This run uses the ASAP7 PDK with modified .lib files. The gates' delay, capacitance and power values were changed, so the results differ from those of the original ASAP7. The other PDK files (.lef, .gds, wire RC) are unchanged.

==> src/rtl/riscv_run_monitor.sv <==
// Run-control / debug monitor for the riscv core.
// Watches the fetch PC for halt addresses and runs a cycle watchdog.
// It also counts IO-page loads and stores. After a halt it freezes the
// core and streams a data-memory window out as byte-swapped words.
module riscv_run_monitor #(
    parameter int                NBP        = 2,
    parameter logic [NBP*32-1:0] BP_ADDRS   = {32'hFFFFFFFC, 32'h00000064},
    parameter logic [31:0]       TIMEOUT    = 32'd400000000,
    parameter int                AW         = 13,
    parameter int                DUMP_BASE  = 0,
    parameter int                DUMP_WORDS = 1024,
    parameter logic [11:0]       IO_PAGE    = 12'h001
) (
    input  logic          CLK,
    input  logic          RSTN,
    input  logic [31:0]   PC_IF,
    input  logic          PC_VALID,
    input  logic          DMWE,
    input  logic          DMRE,
    input  logic [29:0]   MADDR,
    output logic          DM_RE,
    output logic [AW-1:0] DM_RADDR,
    input  logic [31:0]   DM_RDATA,
    output logic          HALT,
    output logic          DUMP_VALID,
    input  logic          DUMP_READY,
    output logic [31:0]   DUMP_ADDR,
    output logic [31:0]   DUMP_DATA,
    output logic          DONE,
    output logic          TIMED_OUT,
    output logic [3:0]    HIT_IDX,
    output logic [31:0]   CYCLES,
    output logic [15:0]   IO_ST_CNT,
    output logic [15:0]   IO_LD_CNT
);

    typedef enum logic [1:0] {RUN, RD, OUT, DONE_S} state_t;

    // The index arithmetic wraps modulo the dmem size, so the last index is
    // simply the truncated end of the window.
    localparam logic [AW-1:0] BASE_IDX = AW'(DUMP_BASE);
    localparam logic [AW-1:0] LAST_IDX = AW'(DUMP_BASE + DUMP_WORDS - 1);

    function automatic logic [31:0] byte_swap(input logic [31:0] d);
        return {d[7:0], d[15:8], d[23:16], d[31:24]};
    endfunction

    state_t        state_q, state_d;
    logic [AW-1:0] idx_q, idx_d;
    logic          first_q, first_d;
    logic [31:0]   data_q, data_d;
    logic [31:0]   cycles_q, cycles_d;
    logic [15:0]   io_st_q, io_st_d;
    logic [15:0]   io_ld_q, io_ld_d;
    logic          timed_q, timed_d;
    logic [3:0]    hit_idx_q, hit_idx_d;

    logic [NBP-1:0] bp_match;
    logic [3:0]     hit_idx_c;
    logic           hit;
    logic           io_page;
    logic [31:0]    dump_data_c;
    logic           unused_maddr_lo;

    // Only the page bits of the address matter for IO classification.
    assign unused_maddr_lo = ^MADDR[17:0];
    assign io_page         = (MADDR[29:18] == IO_PAGE);

    genvar gi;
    generate
        for (gi = 0; gi < NBP; gi++) begin : g_bp
            assign bp_match[gi] = PC_VALID && (PC_IF == BP_ADDRS[32*gi +: 32]);
        end
    endgenerate

    // Priority encode the matching channels, lowest index wins.
    always_comb begin
        hit_idx_c = 4'd0;
        for (int k = NBP - 1; k >= 0; k--) begin
            if (bp_match[k]) begin
                hit_idx_c = 4'(k);
            end
        end
    end

    assign hit = |bp_match;

    // Next-state logic for run control, counters and the dump sequencer.
    always_comb begin
        state_d   = state_q;
        idx_d     = idx_q;
        first_d   = 1'b0;
        data_d    = data_q;
        cycles_d  = cycles_q;
        io_st_d   = io_st_q;
        io_ld_d   = io_ld_q;
        timed_d   = timed_q;
        hit_idx_d = hit_idx_q;
        // The read word arrives on the first OUT cycle; pass it straight
        // through then, and present the captured copy while stalled.
        dump_data_c = first_q ? byte_swap(DM_RDATA) : data_q;
        case (state_q)
            RUN: begin
                if (cycles_q != 32'hFFFF_FFFF) begin
                    cycles_d = cycles_q + 32'd1;
                end
                if (DMWE && io_page && (io_st_q != 16'hFFFF)) begin
                    io_st_d = io_st_q + 16'd1;
                end
                if (DMRE && io_page && (io_ld_q != 16'hFFFF)) begin
                    io_ld_d = io_ld_q + 16'd1;
                end
                if (hit) begin
                    hit_idx_d = hit_idx_c;
                    state_d   = RD;
                end else if ((TIMEOUT != 32'd0) && (cycles_q == TIMEOUT - 32'd1)) begin
                    timed_d = 1'b1;
                    state_d = RD;
                end
            end
            RD: begin
                first_d = 1'b1;
                state_d = OUT;
            end
            OUT: begin
                data_d = dump_data_c;
                if (DUMP_READY) begin
                    if (idx_q == LAST_IDX) begin
                        state_d = DONE_S;
                    end else begin
                        idx_d   = idx_q + AW'(1);
                        state_d = RD;
                    end
                end
            end
            DONE_S: begin
                state_d = DONE_S;
            end
            default: begin
                state_d = RUN;
            end
        endcase
    end

    // State register; reset aborts any dump in progress.
    always_ff @(posedge CLK or negedge RSTN) begin
        if (!RSTN) begin
            state_q   <= RUN;
            idx_q     <= BASE_IDX;
            first_q   <= 1'b0;
            data_q    <= 32'd0;
            cycles_q  <= 32'd0;
            io_st_q   <= 16'd0;
            io_ld_q   <= 16'd0;
            timed_q   <= 1'b0;
            hit_idx_q <= 4'd0;
        end else begin
            state_q   <= state_d;
            idx_q     <= idx_d;
            first_q   <= first_d;
            data_q    <= data_d;
            cycles_q  <= cycles_d;
            io_st_q   <= io_st_d;
            io_ld_q   <= io_ld_d;
            timed_q   <= timed_d;
            hit_idx_q <= hit_idx_d;
        end
    end

    assign DM_RE      = (state_q == RD);
    assign DM_RADDR   = idx_q;
    assign HALT       = (state_q != RUN);
    assign DUMP_VALID = (state_q == OUT);
    assign DUMP_ADDR  = DUMP_VALID ? (32'(idx_q) << 2) : 32'd0;
    assign DUMP_DATA  = dump_data_c;
    assign DONE       = (state_q == DONE_S);
    assign TIMED_OUT  = timed_q;
    assign HIT_IDX    = hit_idx_q;
    assign CYCLES     = cycles_q;
    assign IO_ST_CNT  = io_st_q;
    assign IO_LD_CNT  = io_ld_q;

endmodule

==> config.mk <==
export PLATFORM = asap7
export DESIGN_NAME = riscv_run_monitor
export DESIGN_NICKNAME = d
export VERILOG_FILES = /design/src/rtl/riscv_run_monitor.sv
export SDC_FILE = /design/constraint.sdc
export NUM_CORES = 1
export LEC_CHECK = 0
export BUFFER_PORTS_ARGS = -buffer_cell BUFx4_ASAP7_75t_R
export CAP_MARGIN = 20
export CORE_MARGIN = 1
export CORE_UTILIZATION = 30
export CORNER = WC
export DETAILED_ROUTE_END_ITERATION = 16
export PLACE_DENSITY = 0.56
export SLEW_MARGIN = 40
export SYNTH_ARGS = -nofsm -noshare
export SYNTH_HDL_FRONTEND = slang
export SYNTH_SLANG_ARGS = --single-unit
export WC_NLDM_LIB_FILES = /design/modified/asap7sc7p5t_AO_RVT_SS_nldm_211120.lib /design/modified/asap7sc7p5t_INVBUF_RVT_SS_nldm_220122.lib /design/modified/asap7sc7p5t_OA_RVT_SS_nldm_211120.lib /design/modified/asap7sc7p5t_SIMPLE_RVT_SS_nldm_211120.lib /design/modified/asap7sc7p5t_SEQ_RVT_SS_nldm_220123.lib
==> constraint.sdc <==
# times in ps, capacitances in fF
create_clock -name CLK -period 1125 [get_ports CLK]
set_input_delay 112.5 -clock CLK [delete_from_list [all_inputs] [get_ports CLK]]
set_output_delay 112.5 -clock CLK [all_outputs]
set_load 0.5 [all_outputs]
==> asap7_excerpts/config.mk <==
# From asap7/config.mk (excerpt)
# A value set with ?= is a default, which the design's own settings replace.
export DONT_USE_CELLS          = *x1p*_ASAP7* *xp*_ASAP7*
export DONT_USE_CELLS          += SDF* ICG*
export PLACE_DENSITY ?= 0.60
export MIN_ROUTING_LAYER       ?= M2
export MIN_CLK_ROUTING_LAYER   ?= M4
export MAX_ROUTING_LAYER       ?= M7
==> asap7_excerpts/tech.lef <==
# From asap7/lef/asap7_tech_1x_201209.lef (excerpt)
LAYER M2
  TYPE ROUTING ;
  DIRECTION HORIZONTAL ;
  WIDTH 0.018 ;
  PITCH 0.045 0.036 ;
END M2
LAYER M3
  TYPE ROUTING ;
  DIRECTION VERTICAL ;
  PITCH 0.036 ;
  WIDTH 0.018 ;
END M3
LAYER M4
  TYPE ROUTING ;
  DIRECTION HORIZONTAL ;
  PITCH 0.048 ;
  WIDTH 0.024 ;
END M4
LAYER M5
  TYPE ROUTING ;
  DIRECTION VERTICAL ;
  PITCH 0.048 ;
  WIDTH 0.024 ;
END M5
LAYER M6
  TYPE ROUTING ;
  DIRECTION HORIZONTAL ;
  PITCH 0.064 ;
  WIDTH 0.032 ;
END M6
LAYER M7
  TYPE ROUTING ;
  DIRECTION VERTICAL ;
  PITCH 0.064 ;
  WIDTH 0.032 ;
  TYPE ROUTING ;
  DIRECTION VERTICAL ;
END M7
# From asap7/lef/asap7sc7p5t_28_R_1x_220121a.lef (excerpt)
SITE asap7sc7p5t
  CLASS CORE ;
  SIZE 0.054 BY 0.270 ;
END asap7sc7p5t
==> asap7_excerpts/setRC.tcl <==
# From asap7/setRC.tcl (excerpt)
# Resistance in kohm and capacitance in fF, per um of wire. Final timing uses extracted values instead.
set_layer_rc -layer M2 -resistance 4.62311E-02 -capacitance 1.84542E-01
set_layer_rc -layer M3 -resistance 3.63251E-02 -capacitance 1.53955E-01
set_layer_rc -layer M4 -resistance 2.03083E-02 -capacitance 1.89434E-01
set_layer_rc -layer M5 -resistance 1.93005E-02 -capacitance 1.71593E-01
set_layer_rc -layer M6 -resistance 1.18619E-02 -capacitance 1.76146E-01
set_layer_rc -layer M7 -resistance 1.25311E-02 -capacitance 1.47030E-01
set_wire_rc -signal -resistance 3.23151E-02 -capacitance 1.73323E-01
set_wire_rc -clock -resistance 5.13971E-02 -capacitance 1.44549E-01
==> asap7_excerpts/modified/cells.lib <==
/* modified .lib: these are not the original PDK's values */
/* Excerpt of the modified library that the flow read. It holds, for a selection of cell families,
   the type with the most instances after synthesis of run 1. It also covers part of the worst setup
   path after layout of run 1. Some of that path's arcs have their delay table, with only the index
   points near the path's slews and loads. The other tables are samples, cut to their first index
   points. All files have the units and conditions of the first. Everything else is left out. */
/* /design/modified/asap7sc7p5t_AO_RVT_SS_nldm_211120.lib (modified) */
library (asap7sc7p5t_AO_RVT_SS_nldm_211120) {
  delay_model : table_lookup;
  capacitive_load_unit (1,ff);
  leakage_power_unit : "1pW";
  time_unit : "1ps";
  voltage_unit : "1V";
  nom_voltage : 0.63;
  lu_table_template (delay_template_7x7_x1) {
    variable_1 : input_net_transition;
    variable_2 : total_output_net_capacitance;
  }
  cell (AO21x1_ASAP7_75t_R) {
    area : 0.08748;
    leakage_power () {
      value : 1882.77;
    }
    pin (Y) {
      direction : output;
      function : "(A1 * A2) + (B)";
      max_capacitance : 46.08;
      timing () {
        related_pin : "A1";
        timing_sense : positive_unate;
        timing_type : combinational;
        cell_fall (delay_template_7x7_x1) {
          index_1 ("40, 80, 160");
          index_2 ("1.44, 2.88, 5.76");
          values ( \
            "42.7994, 50.4305, 64.3946", \
            "51.5132, 59.3405, 73.5476", \
            "63.178, 71.2782, 85.5188" \
          );
        }
      }
    }
    pin (A1) {
      direction : input;
      capacitance : 0.4682;
    }
    pin (A2) {
      direction : input;
      capacitance : 0.480709;
    }
    pin (B) {
      direction : input;
      capacitance : 0.481518;
    }
  }
}
/* /design/modified/asap7sc7p5t_INVBUF_RVT_SS_nldm_220122.lib (modified) */
library (asap7sc7p5t_INVBUF_RVT_SS_nldm_211120) {
  lu_table_template (delay_template_7x7_x1) {
    variable_1 : input_net_transition;
    variable_2 : total_output_net_capacitance;
  }
  power_lut_template (power_template_7x7_x1) {
    variable_1 : input_transition_time;
    variable_2 : total_output_net_capacitance;
  }
  cell (BUFx2_ASAP7_75t_R) {
    area : 0.0729;
    leakage_power () {
      value : 3168.31;
    }
    pin (Y) {
      direction : output;
      function : "A";
      max_capacitance : 92.16;
      internal_power () {
        related_pin : "A";
        rise_power (power_template_7x7_x1) {
          index_1 ("5, 10, 20");
          index_2 ("1.44, 2.88");
          values ( \
            "0.0999618, 0.104515", \
            "0.0985799, 0.10298", \
            "0.0955395, 0.0992683" \
          );
        }
      }
    }
    pin (A) {
      direction : input;
      capacitance : 0.38494;
    }
  }
  cell (BUFx3_ASAP7_75t_R) {
    area : 0.08748;
    pin (Y) {
      direction : output;
      function : "A";
      max_capacitance : 92.16;
      timing () {
        related_pin : "A";
        timing_sense : positive_unate;
        timing_type : combinational;
        cell_rise (delay_template_7x7_x1) {
          index_1 ("20, 40");
          index_2 ("11.52, 23.04, 46.08");
          values ( \
            "33.6477, 50.2713, 83.3373", \
            "38.143, 54.789, 87.8638" \
          );
        }
      }
    }
    pin (A) {
      direction : input;
      capacitance : 0.446657;
    }
  }
  cell (INVx1_ASAP7_75t_R) {
    area : 0.04374;
    leakage_power () {
      value : 813.232;
    }
    pin (Y) {
      direction : output;
      function : "!A";
      max_capacitance : 46.08;
      timing () {
        related_pin : "A";
        timing_sense : negative_unate;
        timing_type : combinational;
        cell_fall (delay_template_7x7_x1) {
          index_1 ("40, 80, 160");
          index_2 ("1.44, 2.88, 5.76, 11.52");
          values ( \
            "24.0042, 32.5627, 46.79, 75.1009", \
            "32.9, 44.9084, 62.5709, 91.1459", \
            "44.7472, 61.2942, 86.3656, 122.191" \
          );
        }
      }
    }
    pin (A) {
      direction : input;
      capacitance : 0.451437;
    }
  }
}
/* /design/modified/asap7sc7p5t_OA_RVT_SS_nldm_211120.lib (modified) */
library (asap7sc7p5t_OA_RVT_SS_nldm_211120) {
  lu_table_template (delay_template_7x7_x1) {
    variable_1 : input_net_transition;
    variable_2 : total_output_net_capacitance;
  }
  cell (OA21x2_ASAP7_75t_R) {
    area : 0.10206;
    leakage_power () {
      value : 3269.34;
    }
    pin (Y) {
      direction : output;
      function : "(A1 * B) + (A2 * B)";
      max_capacitance : 92.16;
      timing () {
        related_pin : "A1";
        timing_sense : positive_unate;
        timing_type : combinational;
        cell_rise (delay_template_7x7_x1) {
          index_1 ("5, 10");
          index_2 ("1.44, 2.88, 5.76");
          values ( \
            "29.5934, 35.2795, 45.2041", \
            "31.0938, 36.7878, 46.7156" \
          );
        }
      }
    }
    pin (A1) {
      direction : input;
      capacitance : 0.379624;
    }
    pin (A2) {
      direction : input;
      capacitance : 0.401764;
    }
    pin (B) {
      direction : input;
      capacitance : 0.39339;
    }
  }
}
/* /design/modified/asap7sc7p5t_SIMPLE_RVT_SS_nldm_211120.lib (modified) */
library (asap7sc7p5t_SIMPLE_RVT_SS_nldm_211120) {
  lu_table_template (delay_template_7x7_x1) {
    variable_1 : input_net_transition;
    variable_2 : total_output_net_capacitance;
  }
  power_lut_template (power_template_7x7_x1) {
    variable_1 : input_transition_time;
    variable_2 : total_output_net_capacitance;
  }
  cell (AND2x2_ASAP7_75t_R) {
    area : 0.08748;
    leakage_power () {
      value : 3658.71;
    }
    pin (Y) {
      direction : output;
      function : "(A * B)";
      max_capacitance : 92.16;
      timing () {
        related_pin : "A";
        timing_sense : positive_unate;
        timing_type : combinational;
        cell_rise (delay_template_7x7_x1) {
          index_1 ("5, 10");
          index_2 ("1.44, 2.88, 5.76");
          values ( \
            "20.6821, 24.8291, 32.1331", \
            "21.7243, 25.8692, 33.1784" \
          );
        }
      }
    }
    pin (A) {
      direction : input;
      capacitance : 0.451971;
    }
    pin (B) {
      direction : input;
      capacitance : 0.495292;
    }
  }
  cell (NAND2x1_ASAP7_75t_R) {
    area : 0.08748;
    leakage_power () {
      value : 1274.88;
    }
    pin (Y) {
      direction : output;
      function : "(!A) + (!B)";
      max_capacitance : 46.08;
      timing () {
        related_pin : "A";
        timing_sense : negative_unate;
        timing_type : combinational;
        cell_rise (delay_template_7x7_x1) {
          index_1 ("5, 10, 20");
          index_2 ("0.72, 1.44");
          values ( \
            "13.7375, 18.0935", \
            "15.2465, 19.6399", \
            "18.4932, 22.8599" \
          );
        }
      }
    }
    pin (A) {
      direction : input;
      capacitance : 0.841658;
    }
    pin (B) {
      direction : input;
      capacitance : 0.841244;
    }
  }
  cell (NOR2x1_ASAP7_75t_R) {
    area : 0.08748;
    leakage_power () {
      value : 1501.31;
    }
    pin (Y) {
      direction : output;
      function : "(!A * !B)";
      max_capacitance : 46.08;
      timing () {
        related_pin : "A";
        timing_sense : negative_unate;
        timing_type : combinational;
        cell_rise (delay_template_7x7_x1) {
          index_1 ("5, 10, 20");
          index_2 ("0.72, 1.44, 2.88");
          values ( \
            "11.7135, 15.6196, 23.3465", \
            "13.0845, 17.0196, 24.7782", \
            "15.4578, 19.4223, 27.2282" \
          );
        }
      }
    }
    pin (A) {
      direction : input;
      capacitance : 0.667546;
    }
    pin (B) {
      direction : input;
      capacitance : 0.678514;
    }
  }
  cell (OR4x1_ASAP7_75t_R) {
    area : 0.10206;
    leakage_power () {
      value : 1848.98;
    }
    pin (Y) {
      direction : output;
      function : "(A) + (B) + (C) + (D)";
      max_capacitance : 46.08;
      timing () {
        related_pin : "A";
        timing_sense : positive_unate;
        timing_type : combinational;
        cell_rise (delay_template_7x7_x1) {
          index_1 ("5, 10, 20");
          index_2 ("0.72, 1.44");
          values ( \
            "14.6932, 18.4127", \
            "16.1216, 19.8417", \
            "18.8165, 22.5444" \
          );
        }
      }
    }
    pin (A) {
      direction : input;
      capacitance : 0.393331;
    }
    pin (B) {
      direction : input;
      capacitance : 0.362015;
    }
    pin (C) {
      direction : input;
      capacitance : 0.359156;
    }
    pin (D) {
      direction : input;
      capacitance : 0.372712;
    }
  }
  cell (TIEHIx1_ASAP7_75t_R) {
    area : 0.04374;
    leakage_power () {
      value : 1.72664;
    }
    pin (H) {
      direction : output;
      function : "1";
    }
  }
  cell (XNOR2x2_ASAP7_75t_R) {
    area : 0.16038;
    leakage_power () {
      value : 7347.11;
    }
    pin (Y) {
      direction : output;
      function : "(A * B) + (!A * !B)";
      max_capacitance : 92.16;
      timing () {
        related_pin : "A";
        timing_sense : positive_unate;
        timing_type : combinational;
        when : "B";
        cell_rise (delay_template_7x7_x1) {
          index_1 ("5, 10");
          index_2 ("1.44, 2.88");
          values ( \
            "22.2359, 26.3395", \
            "23.1587, 27.2638" \
          );
        }
      }
      internal_power () {
        related_pin : "B";
        when : "!A";
        rise_power (power_template_7x7_x1) {
          index_1 ("5, 10, 20");
          index_2 ("1.44, 2.88, 5.76");
          values ( \
            "0.444064, 0.4504, 0.456533", \
            "0.440001, 0.446203, 0.452359", \
            "0.435992, 0.442231, 0.448418" \
          );
        }
      }
    }
    pin (A) {
      direction : input;
      capacitance : 0.721753;
    }
    pin (B) {
      direction : input;
      capacitance : 0.687033;
    }
  }
}
/* /design/modified/asap7sc7p5t_SEQ_RVT_SS_nldm_220123.lib (modified) */
library (asap7sc7p5t_SEQ_RVT_SS_nldm_220123) {
  lu_table_template (delay_template_7x7) {
    variable_1 : input_net_transition;
    variable_2 : total_output_net_capacitance;
  }
  power_lut_template (passive_power_template_7x1) {
    variable_1 : input_transition_time;
  }
  cell (DFFASRHQNx1_ASAP7_75t_R) {
    area : 0.37908;
    leakage_power () {
      value : 5526.06;
    }
    pin (QN) {
      direction : output;
      function : "IQN";
      max_capacitance : 46.08;
      timing () {
        related_pin : "CLK";
        timing_sense : non_unate;
        timing_type : rising_edge;
        cell_rise (delay_template_7x7) {
          index_1 ("5, 10, 20");
          index_2 ("0.72, 1.44");
          values ( \
            "75.4111, 83.5419", \
            "77.2531, 85.3986", \
            "80.9714, 89.1247" \
          );
        }
      }
    }
    pin (CLK) {
      direction : input;
      capacitance : 0.390584;
      internal_power () {
        when : "(!D * !RESETN * !SETN * !QN)";
        rise_power (passive_power_template_7x1) {
          index_1 ("5, 10");
          values ( \
            "0.146465, 0.14538" \
          );
        }
      }
    }
    pin (D) {
      direction : input;
      capacitance : 0.47503;
    }
    pin (RESETN) {
      direction : input;
      capacitance : 0.633622;
    }
    pin (SETN) {
      direction : input;
      capacitance : 0.923769;
    }
    ff (IQN,IQNN) {
      clear : "!SETN";
      clocked_on : "CLK";
      next_state : "!D";
      preset : "!RESETN";
    }
  }
}
The following results are with the modified .lib, not the original.
# Word-level counts from Yosys, hierarchy flattened
# Index checks and enable logic that the tools add are counted.
# word_totals
regBits,117
inputBits,100
out_inout_bits,150
word_cells,54
# op_classes
addsub,4
eq_ne,13
muxes,10
bitwise_logic,2
n_reduce_logical,16
# ops
cell,count
"adder 16 x 1 -> 16 bit, second input constant",2
"adder 32 x 1 -> 32 bit, second input constant",1
"equality test 32 x 29 -> 1 bit, second input constant",1
"equality test 32 bit, second input constant",1
"equality test 32 x 7 -> 1 bit, second input constant",1
two-way mux 32 bit,1
"inequality test 16 bit, second input constant",2
"inequality test 32 bit, second input constant",1
two-way mux 15 bit,1
"adder 13 x 1 -> 13 bit, second input constant",1
"equality test 13 x 10 -> 1 bit, second input constant",1
"equality test 12 x 1 -> 1 bit, second input constant",1
AND reduction 2 bit,5
two-way mux 2 bit,4
case mux 2 bit (4 select lines),1
logical AND 1 bit,6
AND reduction 3 bit,2
"equality test 2 bit, second input constant",2
two-way mux 1 bit,3
"inequality test 3 bit, second input constant",1
"equality test 2 x 1 -> 1 bit, second input constant",1
zero test 2 bit,1
"inequality test 2 x 1 -> 1 bit, second input constant",1
NOT 1 bit,2
other kinds (2),2

# Logic depth before layout (Yosys ltp)
# Gate-level depths: netlist of run 1.
# depth
ltp_word,5
depth_mapped,8
ltp_nobuf,6

# Worst setup path after synthesis of run 1
# OpenSTA, ideal clock, no wires.
# synth_timing
path_type,register to register
start,register cycles_q[0] (netlist: CYCLES[0])
end,register cycles_q[31] (netlist: CYCLES[31])
setup_time_ps,37.3
arrival_ps,345.1
required_time_ps,1087.7
path_slack_ps,742.6
path_stages_with_launch,6
n_path_buf,0
synth_period_minus_slack_ps,382.4
path_cell_list,DFFASRHQNx1 OR5x1 OR4x1 OR4x1 OR5x1 NAND2x2
# synth_between
elab_chain_cells,2
elab_cells_between_ends,3
classes_between,1 x add/sub; 1 x eq/ne; 1 x reduce/logical
# synth_rtl
item,line,text
from (decl),52,"logic [31:0] cycles_q, cycles_d;"
from (signal assigned),162,cycles_q <= cycles_d;
"parallel branches: the longest is 2 deep, another holds adder 32 x 1 -> 32 bit",n/a,
# Parallel ways; which one is timed is not known.
# A chain may end at the register's enable or synchronous reset.

# Final worst setup path of run 1
# layout_timing
start,register first_q
end,output port DUMP_DATA[18]
# layout_between
elab_chain_cells,1
# layout_rtl
item,line,text
from (decl),50,"logic first_q, first_d;"
from (signal assigned),160,first_q <= first_d;
two-way mux 32 bit,101,dump_data_c = first_q ? byte_swap(DM_RDATA) : data_q;
to (decl),28,"output logic [31:0] DUMP_DATA,"
# No other way between the ends.

# Cells and area after synthesis of run 1, for the excerpt's cell types
# synth_cell_usage
cell_type,count,area_um2
INVx1,123,5.380
DFFASRHQNx1,114,43.215
BUFx2,114,8.311
AO21x1,70,6.124
XNOR2x2,58,9.302
OR4x1,41,4.184
AND2x2,41,3.587
OA21x2,37,3.776
NOR2x1,17,1.487
NAND2x1,9,0.787
BUFx3,3,0.262
TIEHIx1,1,0.044
other types (18),134,14.259
total,762,100.719

# Worst setup path after layout of run 1, arc by arc
# With extracted wires. A load is pins plus wire; the timer also models wire resistance, so a delay can differ from the table's value at that load.
# layout_path_start
path_type,register to output
launch_clock_arrival_ps,69.2
# layout_arcs
cell_type,arc,edges,input_wire_delay_ps,input_transition_ps,fanout,output_load_fF,arc_delay_ps
DFFASRHQNx1,CLK -> QN,rise -> rise,0.0,12.6,1,0.46,75.2
BUFx3,A -> Y,rise -> rise,0.0,25.1,33,22.36,47.0
INVx1,A -> Y,rise -> fall,5.9,83.2,6,3.49,49.2
BUFx3,A -> Y,fall -> fall,0.1,55.8,27,17.34,41.2
AO21x1,A1 -> Y,fall -> fall,11.0,59.4,2,1.77,48.8
BUFx4,A -> Y,fall -> fall,0.1,25.6,1,0.69,28.6
# layout_path_end
arrival_ps,376.4
required_time_ps,1012.5
path_slack_ps,636.1

The following results are with the modified .lib, not the original.
==> impl_metrics.toml, run 1 <==
[logic_synthesis]
synthFlopType = "DFFASRHQNx1"
ys_ff_latch = 114
netlist_instances = 762
ys_types = 30
syn_area_um2 = 100.7
syn_avg_cell_area_um2 = 0.1322
ys_seq_area_share_pct = 42.91
async_flop_share_pct = 100.0
synth_warnings = 1

[clock_tree]
clock_sinks = 114
postCtsSetupBuffers = 0
clk_pin_slew_ps = 13
clock_latency_ps = 70
numCtsBuffers = 17
postCtsHoldBufs = 0
cts_resized = 0
cts_tree = "done"
clockRootBuffer = "BUFx4"
clockBufferDepth = 2
cts.htree.levels = 4

[place]
place_area_um2 = 123.7
numPortBuffers = 209
place_ws_ps = 688.9
dp_hpwl_mm = 1.762
globalplace.congestion = 0.5362

[worst_setup_path]
critPathLaunchType = "flop"
reg2reg_from = "state_q[1]$_DFFE_PN0P_"
cp.required_ps = 1013
reg2regPathDepth = 7
crit_type = "flop to primary output"
r2r_slack_ps = 691
crit_path_start = "first_q$_DFF_PN0_"
cp-end-kind = "primary output"
worstPathArrival_ps = 376
rr_endpoint = "CYCLES[31]$_DFFE_PN0P_"
crit_fanout = 33

[detailed_routing]
dr.first_iter.drc_count = 175
wl_m2_um = 952
wl_per_cell_um = 2.036
antenna_left = 0
vias = 7464
avgViaCountPerCell = 6.423
detail_route.first_pass.iterations = 2
drc = 0
wl_mm = 2.366
wl_m4_um = 223
m3_length_mm = 1.061

[global_route]
top_usage_layer = "M2"
m4_usage_pct = 2.934
use_m3_pct = 12.84
grt_usage_pct = 6.879
grt_overflow = 0
first_global_vias = 6958
use_m2_pct = 15.66
grt_max_degree = 62
grt_pass1_wl_mm = 3.617

[sta]
setup_viol = 0
setup_ws_ps = 636.1
worst_pin_slew_ps = 149.7
fmax_mhz = 2045
rsz0062_at_grt = "false"
final.setup_skew_ps = 4.570
slew_viol_final = 0
hold_violations = 0
finalCriticalPeriod_ps = 488.9
slew_headroom_pct = 53.21
tns_ps = 0
min_period_over_period_pct = 43.46

[run]
max-cap-violations = 0

[cells_and_area]
final_area_um2 = 129.8
drive_gt1_share_pct = 38.52
fin_nets = 1115
nFillCells = 1684
mostFrequentLayoutCell = "BUFx4"
area_growth_pct = 28.91
diodes = 0
layout_common_cells = "BUFx4, INVx1, DFFASRHQNx1, TIEHIx1, AO21x1"
multi_input_area_um2 = 43.32
seq_area_um2 = 43.22

[floorplanning]
rows = 67
die_y_um = 20.32
die-area_um2 = 413.0
ios = 250
initial_core_util_pct = 30.50
fp.dieW_um = 20.32
coreArea_um2 = 330.2

[power]
cellLeakagePower_uw = 2.548
ir_drop_v = 0.0006518
p_per_area_mw_per_mm2 = 2369
power_uw = 307.6

[hold_path]
hold_class = "input pin to asynchronous set/reset pin"

[run_status]
status = "complete, no violations"
==> state kept, by name, summed over array words and instances (netlist names), 2 cells and up <==
register	count
CYCLES	32
data_q	32
IO_LD_CNT	16
IO_ST_CNT	16
DM_RADDR	13
state_q	2
==> layout make-up <==
cell class / count / area share, %
well taps: 134 / 3.010
flip-flops and latches: 114 / 33.28
tie cells: 136 / 4.582
multi-input cells: 405 / 33.36
clock buffers: 26 / 3.829
clock inverters: 6 / 0.3818
repair buffers: 218 / 17.39
inverters: 123 / 4.155
==> stage by stage <==
step	util [%]	hold WS [ps]	std cells
global route	39.32	50.66	1162
CTS	39.13	55.59	1160
detailed placement	37.47	78.87	1128
floorplan	-	73.77	896
finish	39.32	54.30	1162
global placement	37.47	77.69	1128
==> Yosys cell counts (5+ instances only) <==
library cell	number	area, um^2
OR5x1	22	2.566
OR3x1	39	3.412
DFFASRHQNx1	114	43.22
OR4x1	41	4.184
AND4x1	16	1.633
XNOR2x2	58	9.302
OAI21x1	5	0.5832
AO21x1	70	6.124
OA21x2	37	3.776
NAND2x1	9	0.7873
AND2x2	41	3.587
OR2x2	5	0.4374
BUFx2	114	8.311
INVx1	123	5.380
NOR3x1	7	1.123
AND5x1	5	0.5832
NOR2x1	17	1.487
AND3x1	21	1.837
==> worst max path at each step <==
stage | end | slack (ps) | cells after the start
detailed placement | CYCLES[31]$_DFFE_PN0P_ | 689 | 7
CTS | DUMP_DATA[31] | 637 | 5
global route | DUMP_DATA[18] | 620 | 5
global placement | CYCLES[31]$_DFFE_PN0P_ | 691 | 7
floorplan | CYCLES[31]$_DFFE_PN0P_ | 743 | 5
finish | DUMP_DATA[18] | 636 | 5
==> power by group <==
group          leakage [uW]  switching, uW  internal (uW)
Combinational          2.01           56.1           85.0
Clock                 0.179           36.5           52.1
Sequential            0.358           7.04           68.2
Total                  2.55           99.7            205
==> routing by layer <==
metal | share of wire [%] | vias to the layer above
M7 | 0 | -
M6 | 0 | 0
M5 | 5.4 | 0
M4 | 9.4 | 138
M3 | 45 | 431
M2 | 40 | 4080
M1 | - | 2815
==> kinds of logic after synthesis <==
kind of cell | synth area share [%]
xor gates and xnor gates | 9.236
and+or+nand+nor | 22.24
DFF | 42.91
other | 0.08686
AOI/OAI and AO/OA | 11.54
buffers and inverters | 14.00
==> worst max-delay path, stage by stage (launching register included) <==
cell,delay (ps)
DFFASRHQNx1,75
BUFx3,47
INVx1,49
BUFx3,41
AO21x1,49
BUFx4,29
Note: power is estimated with default switching activity, not from simulation.
==> run 2, diff against run 1 <==
--- a/config.mk
+++ b/config.mk
@@ -11,7 +11,7 @@
 export CORE_UTILIZATION = 30
 export CORNER = WC
 export DETAILED_ROUTE_END_ITERATION = 16
-export PLACE_DENSITY = 0.56
+export PLACE_DENSITY = 0.58
 export SLEW_MARGIN = 40
 export SYNTH_ARGS = -nofsm -noshare
 export SYNTH_HDL_FRONTEND = slang
==> constraint.sdc (replaced) <==
# times in ps, capacitances in fF
create_clock -name CLK -period 430 [get_ports CLK]
set_input_delay 43 -clock CLK [delete_from_list [all_inputs] [get_ports CLK]]
set_output_delay 43 -clock CLK [all_outputs]
set_load 0.5 [all_outputs]
The following results are with the modified .lib, not the original.
==> run 2 against run 1 <==
Effect of this change:
- combinational power rose to 2.6 times the previous value
- non-clock buffer count rose by 18
- critical path depth did not move
- count of clock-buffer cells in the layout rose by 2
- largest cell class unchanged
==> impl_metrics.toml, run 2 (same netlist as run 1, synthesis figures left out) <==
[sta]
hold_violations = 0
min_period_over_period_pct = 94.73
worst_pin_slew_ps = 137.6
setup_viol = 0
setup_ws_ps = 22.67
rsz0062_at_grt = "false"
fmax_mhz = 2455
finalCriticalPeriod_ps = 407.3
hold_slack_ps = 11.85
tns_ps = 0
final.setup_skew_ps = 4.691
slew_viol_final = 0
slew_headroom_pct = 57.00

[floorplanning]
die-area_um2 = 413.0
fp.dieW_um = 20.32
ios = 250
rows = 67
die_y_um = 20.32
coreArea_um2 = 330.2
initial_core_util_pct = 30.50

[run_status]
status = "complete, no violations"

[global_route]
grt_overflow = 0
grt_pass1_wl_mm = 3.666
grt_max_degree = 66
grt_usage_pct = 6.986
first_global_vias = 7089

[clock_tree]
postCtsHoldBufs = 3
cts_resized = 0
clock_sinks = 114
numCtsBuffers = 17
clock_latency_ps = 71
cts.htree.levels = 4
postCtsSetupBuffers = 0
cts_tree = "done"
clockBufferDepth = 2
clk_pin_slew_ps = 13
clockRootBuffer = "BUFx4"

[detailed_routing]
drc = 0
avgViaCountPerCell = 6.423
vias = 7579
detail_route.first_pass.iterations = 3
wl_per_cell_um = 2.046
dr.first_iter.drc_count = 178
wl_mm = 2.414
antenna_left = 0

[worst_setup_path]
crit_type = "flop to primary output"
worstPathArrival_ps = 364
crit_fanout = 47
cp-end-kind = "primary output"
cp.required_ps = 387
critPathLaunchType = "flop"

[cells_and_area]
layout_common_cells = "BUFx4, INVx1, DFFASRHQNx1, TIEHIx1, AO21x1"
diodes = 0
fin_util_pct = 39.77
drive_gt1_share_pct = 39.58
mostFrequentLayoutCell = "BUFx4"
fin_nets = 1133
area_growth_pct = 30.37

[power]
ir_drop_v = 0.001651
cellLeakagePower_uw = 2.621
p_per_area_mw_per_mm2 = 6211

[place]
place_ws_ps = 40.41
numPortBuffers = 209
globalplace.congestion = 0.5421
dp_hpwl_mm = 1.801

[run]
max-cap-violations = 0

[hold_path]
hold_class = "input pin to asynchronous set/reset pin"
==> run 2: critical path, stage by stage, from the launching register on <==
cell and delay (ps):
DFFASRHQNx1 93, BUFx3 55, NAND2x1 26, BUFx3 43, INVx1 33, BUFx4 32
==> run 2: final timing paths <==
| check | start | endpoint | slack, ps | cells past startpoint |
|---|---|---|---|---|
| hold / removal | RSTN | data_q[24]$_DFFE_PN0P_ | 12 | 3 |
| setup reg to reg | CYCLES[2]$_DFFE_PN0P_ | CYCLES[31]$_DFFE_PN0P_ | 37 | 5 |
| setup / recovery | state_q[0]$_DFFE_PN0P_ | DUMP_VALID | 23 | 5 |
| hold reg to reg | HIT_IDX[0]$_DFFE_PN0P_ | HIT_IDX[0]$_DFFE_PN0P_ | 80 | 1 |
| min in group CLK | DUMP_READY | state_q[0]$_DFFE_PN0P_ | 20 | 3 |
| max in group asynchronous | RSTN | IO_ST_CNT[8]$_DFFE_PN0P_ | 309 | 4 |
==> run 2: layout make-up <==
type / instances / area [um^2]
clock buffers: 28 / 5.497
clock inverters: 4 / 0.3208
fillers: 1719 / 198.9
inverters: 123 / 5.395
multi-input cells: 405 / 43.32
flip-flops and latches: 114 / 43.22
well taps: 134 / 3.907
tie cells: 136 / 5.949
repair buffers: 236 / 23.71
==> run 2: metrics by stage <==
stage	instances	total power [uW]	instance area, um^2
3_3_place_gp	1145	574.0	125.3
6_report	1180	815.5	131.3
5_1_grt	1180	857.1	131.3
3_5_place_dp	1145	575.7	125.3
4_1_cts	1180	825.1	131.3
2_1_floorplan	896	507.7	106.6
==> run 2: power breakdown <==
part,internal (uW),total [uW],leakage (uW),switching [uW]
Combinational,224,377,2.07,150
Sequential,178,195,0.358,16.6
Clock,148,243,0.195,95.1
Total,551,815,2.62,262
==> run 2: layer usage <==
metal | up-vias | track usage (%) | wire, um
M3 | 457 | 13.26 | 1099
M5 | 0 | 2.447 | 128
M4 | 138 | 2.716 | 226
M1 | 2851 | - | -
M2 | 4133 | 15.93 | 960
M7 | - | 0 | 0
M6 | 0 | 0 | 0
==> run 3, diff against run 2 <==
--- a/config.mk
+++ b/config.mk
@@ -7,10 +7,11 @@
 export LEC_CHECK = 0
 export BUFFER_PORTS_ARGS = -buffer_cell BUFx4_ASAP7_75t_R
 export CAP_MARGIN = 20
-export CORE_MARGIN = 1
+export CORE_MARGIN = 2
 export CORE_UTILIZATION = 30
 export CORNER = WC
 export DETAILED_ROUTE_END_ITERATION = 16
+export GPL_TIMING_DRIVEN = 0
 export PLACE_DENSITY = 0.58
 export SLEW_MARGIN = 40
 export SYNTH_ARGS = -nofsm -noshare
The following results are with the modified .lib, not the original.
==> run 3 against run 2 <==
Effect of this change:
- sequential cell count unchanged
- combinational power grew 19%
- power rose by 6.2%
- first-iteration DRC count down 24%
- setup slack got worse by 5.8 ps
==> impl_metrics.toml, run 3 (same netlist as run 1, synthesis figures left out) <==
[run_status]
status = "complete, no violations"

[clock_tree]
clock_latency_ps = 71
clk_pin_slew_ps = 14
clockBufferDepth = 2
numCtsBuffers = 17
clockRootBuffer = "BUFx4"
clock_sinks = 114
cts_tree = "done"
cts.htree.levels = 4

[sta]
setup_viol = 0
fmax_mhz = 2420
hold_violations = 0
worst_pin_slew_ps = 89.67
setup_ws_ps = 16.82
slew_headroom_pct = 71.98
slew_viol_final = 0
rsz0062_at_grt = "false"
final.setup_skew_ps = 5.030
min_period_over_period_pct = 96.09
finalCriticalPeriod_ps = 413.2

[floorplanning]
ios = 250
die-area_um2 = 498.3
fp.dieW_um = 22.32
rows = 67
initial_core_util_pct = 30.50
coreArea_um2 = 330.2
die_y_um = 22.32

[detailed_routing]
dr.first_iter.drc_count = 135
m3_length_mm = 1.204
wl_m2_mm = 1.105
wl_m4_um = 298
avgViaCountPerCell = 6.156
antenna_left = 0
vias = 7867
detail_route.first_pass.iterations = 4
wl_per_cell_um = 2.130
wl_mm = 2.722
drc = 0

[worst_setup_path]
cp_cell_sequence = "OR5x1, OR4x1, OR4x1, OR5x1, NAND2x2"
worstPathArrival_ps = 447
crit_fanout = 6
cp-end-kind = "flop"
cp.required_ps = 464
crit_type = "flop to flop"
critPathLaunchType = "flop"
max_stage_delay_ps = 106
crit_slowest_cell = "DFFASRHQNx1"
reg2regPathDepth = 5

[global_route]
first_global_vias = 7159
grt_pass1_wl_mm = 4.128
grt_usage_pct = 6.492
grt_overflow = 0
grt_max_degree = 115

[power]
clkPwrFrac_pct = 25.5
power.switching_uw = 282.9
seqPwrFrac_pct = 23.0
ir_drop_v = 0.001817
p_int_uw = 580.5
power_frac_comb_pct = 51.6
cellLeakagePower_uw = 2.809
p_per_area_mw_per_mm2 = 6274
switching_share_pct = 32.66
power_uw = 866.2

[run]
max-cap-violations = 0

[cells_and_area]
layout_common_cells = "BUFx4, INVx1, BUFx2"
diodes = 0
area_growth_pct = 37.09
fin_nets = 1231
nFillCells = 1711
mostFrequentLayoutCell = "BUFx4"
drive_gt1_share_pct = 44.76

[hold_path]
hold_class = "input pin to asynchronous set/reset pin"

[place]
dp_hpwl_mm = 2.138
place_ws_ps = -1.167
globalplace.congestion = 0.5540
numPortBuffers = 209
## run 3: changes by cell type in the layout (fill, tap and decap cells not counted)
cell / previous run / this run
INVx3: 3 / 5
BUFx12f: 6 / 2
INVx6: 0 / 1
BUFx2: 3 / 118
AND2x2: 41 / 40
INVx5: 1 / 2
AND2x4: 0 / 1
BUFx6f: 1 / 2
BUFx3: 23 / 4
BUFx4f: 3 / 2
BUFx16f: 0 / 2
## run 3: critical path, delay by kind of cell, from the launching register on
family	cells	cell delay (ps)
flops	1	106
simple gates	5	268
## run 3: what timing repair did
item	CTS	global route
hold buffers	1	4
setup buffers	0	1
cloned	0	0
endpoints found under the hold margin	40	19
setup endpoints to repair	1	11
resized for setup	1	1
## run 3: power groups by stage
stage | logic, uW | registers (uW) | clock network [uW]
2_1_floorplan | 311 | 197 | 0
3_3_place_gp | 448 | 200 | 0
3_5_place_dp | 449 | 200 | 0
4_1_cts | 451 | 199 | 227
5_1_grt | 477 | 202 | 236
6_report | 447 | 199 | 221
## run 3: final timing paths
path,from,to,slack (ps)
max,CYCLES[0]$_DFFE_PN0P_,CYCLES[31]$_DFFE_PN0P_,17
min,RSTN,data_q[27]$_DFFE_PN0P_,16
max reg2reg,CYCLES[0]$_DFFE_PN0P_,CYCLES[31]$_DFFE_PN0P_,17
min reg2reg,HIT_IDX[0]$_DFFE_PN0P_,HIT_IDX[0]$_DFFE_PN0P_,79
max in group asynchronous,RSTN,CYCLES[8]$_DFFE_PN0P_,349
min in group CLK,DUMP_READY,state_q[0]$_DFFE_PN0P_,24
## run 3: cell type report
cell class	count	area [um^2]	share of cell area, %
Inverter	123	5.395	3.907
Clock buffer	24	4.432	3.210
Tap cell	134	3.907	2.830
Buffer	117	8.646	6.262
Multi-Input combinational cell	405	43.38	31.41
Sequential cell	114	43.22	31.30
Tie cell	136	5.949	4.308
Timing Repair Buffer	217	22.47	16.27
Clock inverter	8	0.6853	0.4963
## run 3: per-stage QoR
stage / TNS [ps] / util (%) / cell area (um^2) / instances / hold WS, ps
final: 0 / 41.82 / 138.1 / 1278 / 16.07
after global routing: 0 / 41.82 / 138.1 / 1278 / 12.28
after CTS: 0 / 41.51 / 137.1 / 1272 / 5.743
after detailed placement: -1.167 / 39.94 / 131.9 / 1239 / 66.07
after global placement: -0.7706 / 39.92 / 131.8 / 1239 / 81.71
after floorplan: 0 / - / 106.6 / 896 / 14.75
## run 3: routing by layer
metal / global-route usage (%) / up-vias
M1: - / 3047
M2: 14.54 / 4243
M3: 11.68 / 445
M4: 3.737 / 130
M5: 2.032 / 2
M6: 0 / 0
M7: 0 / -
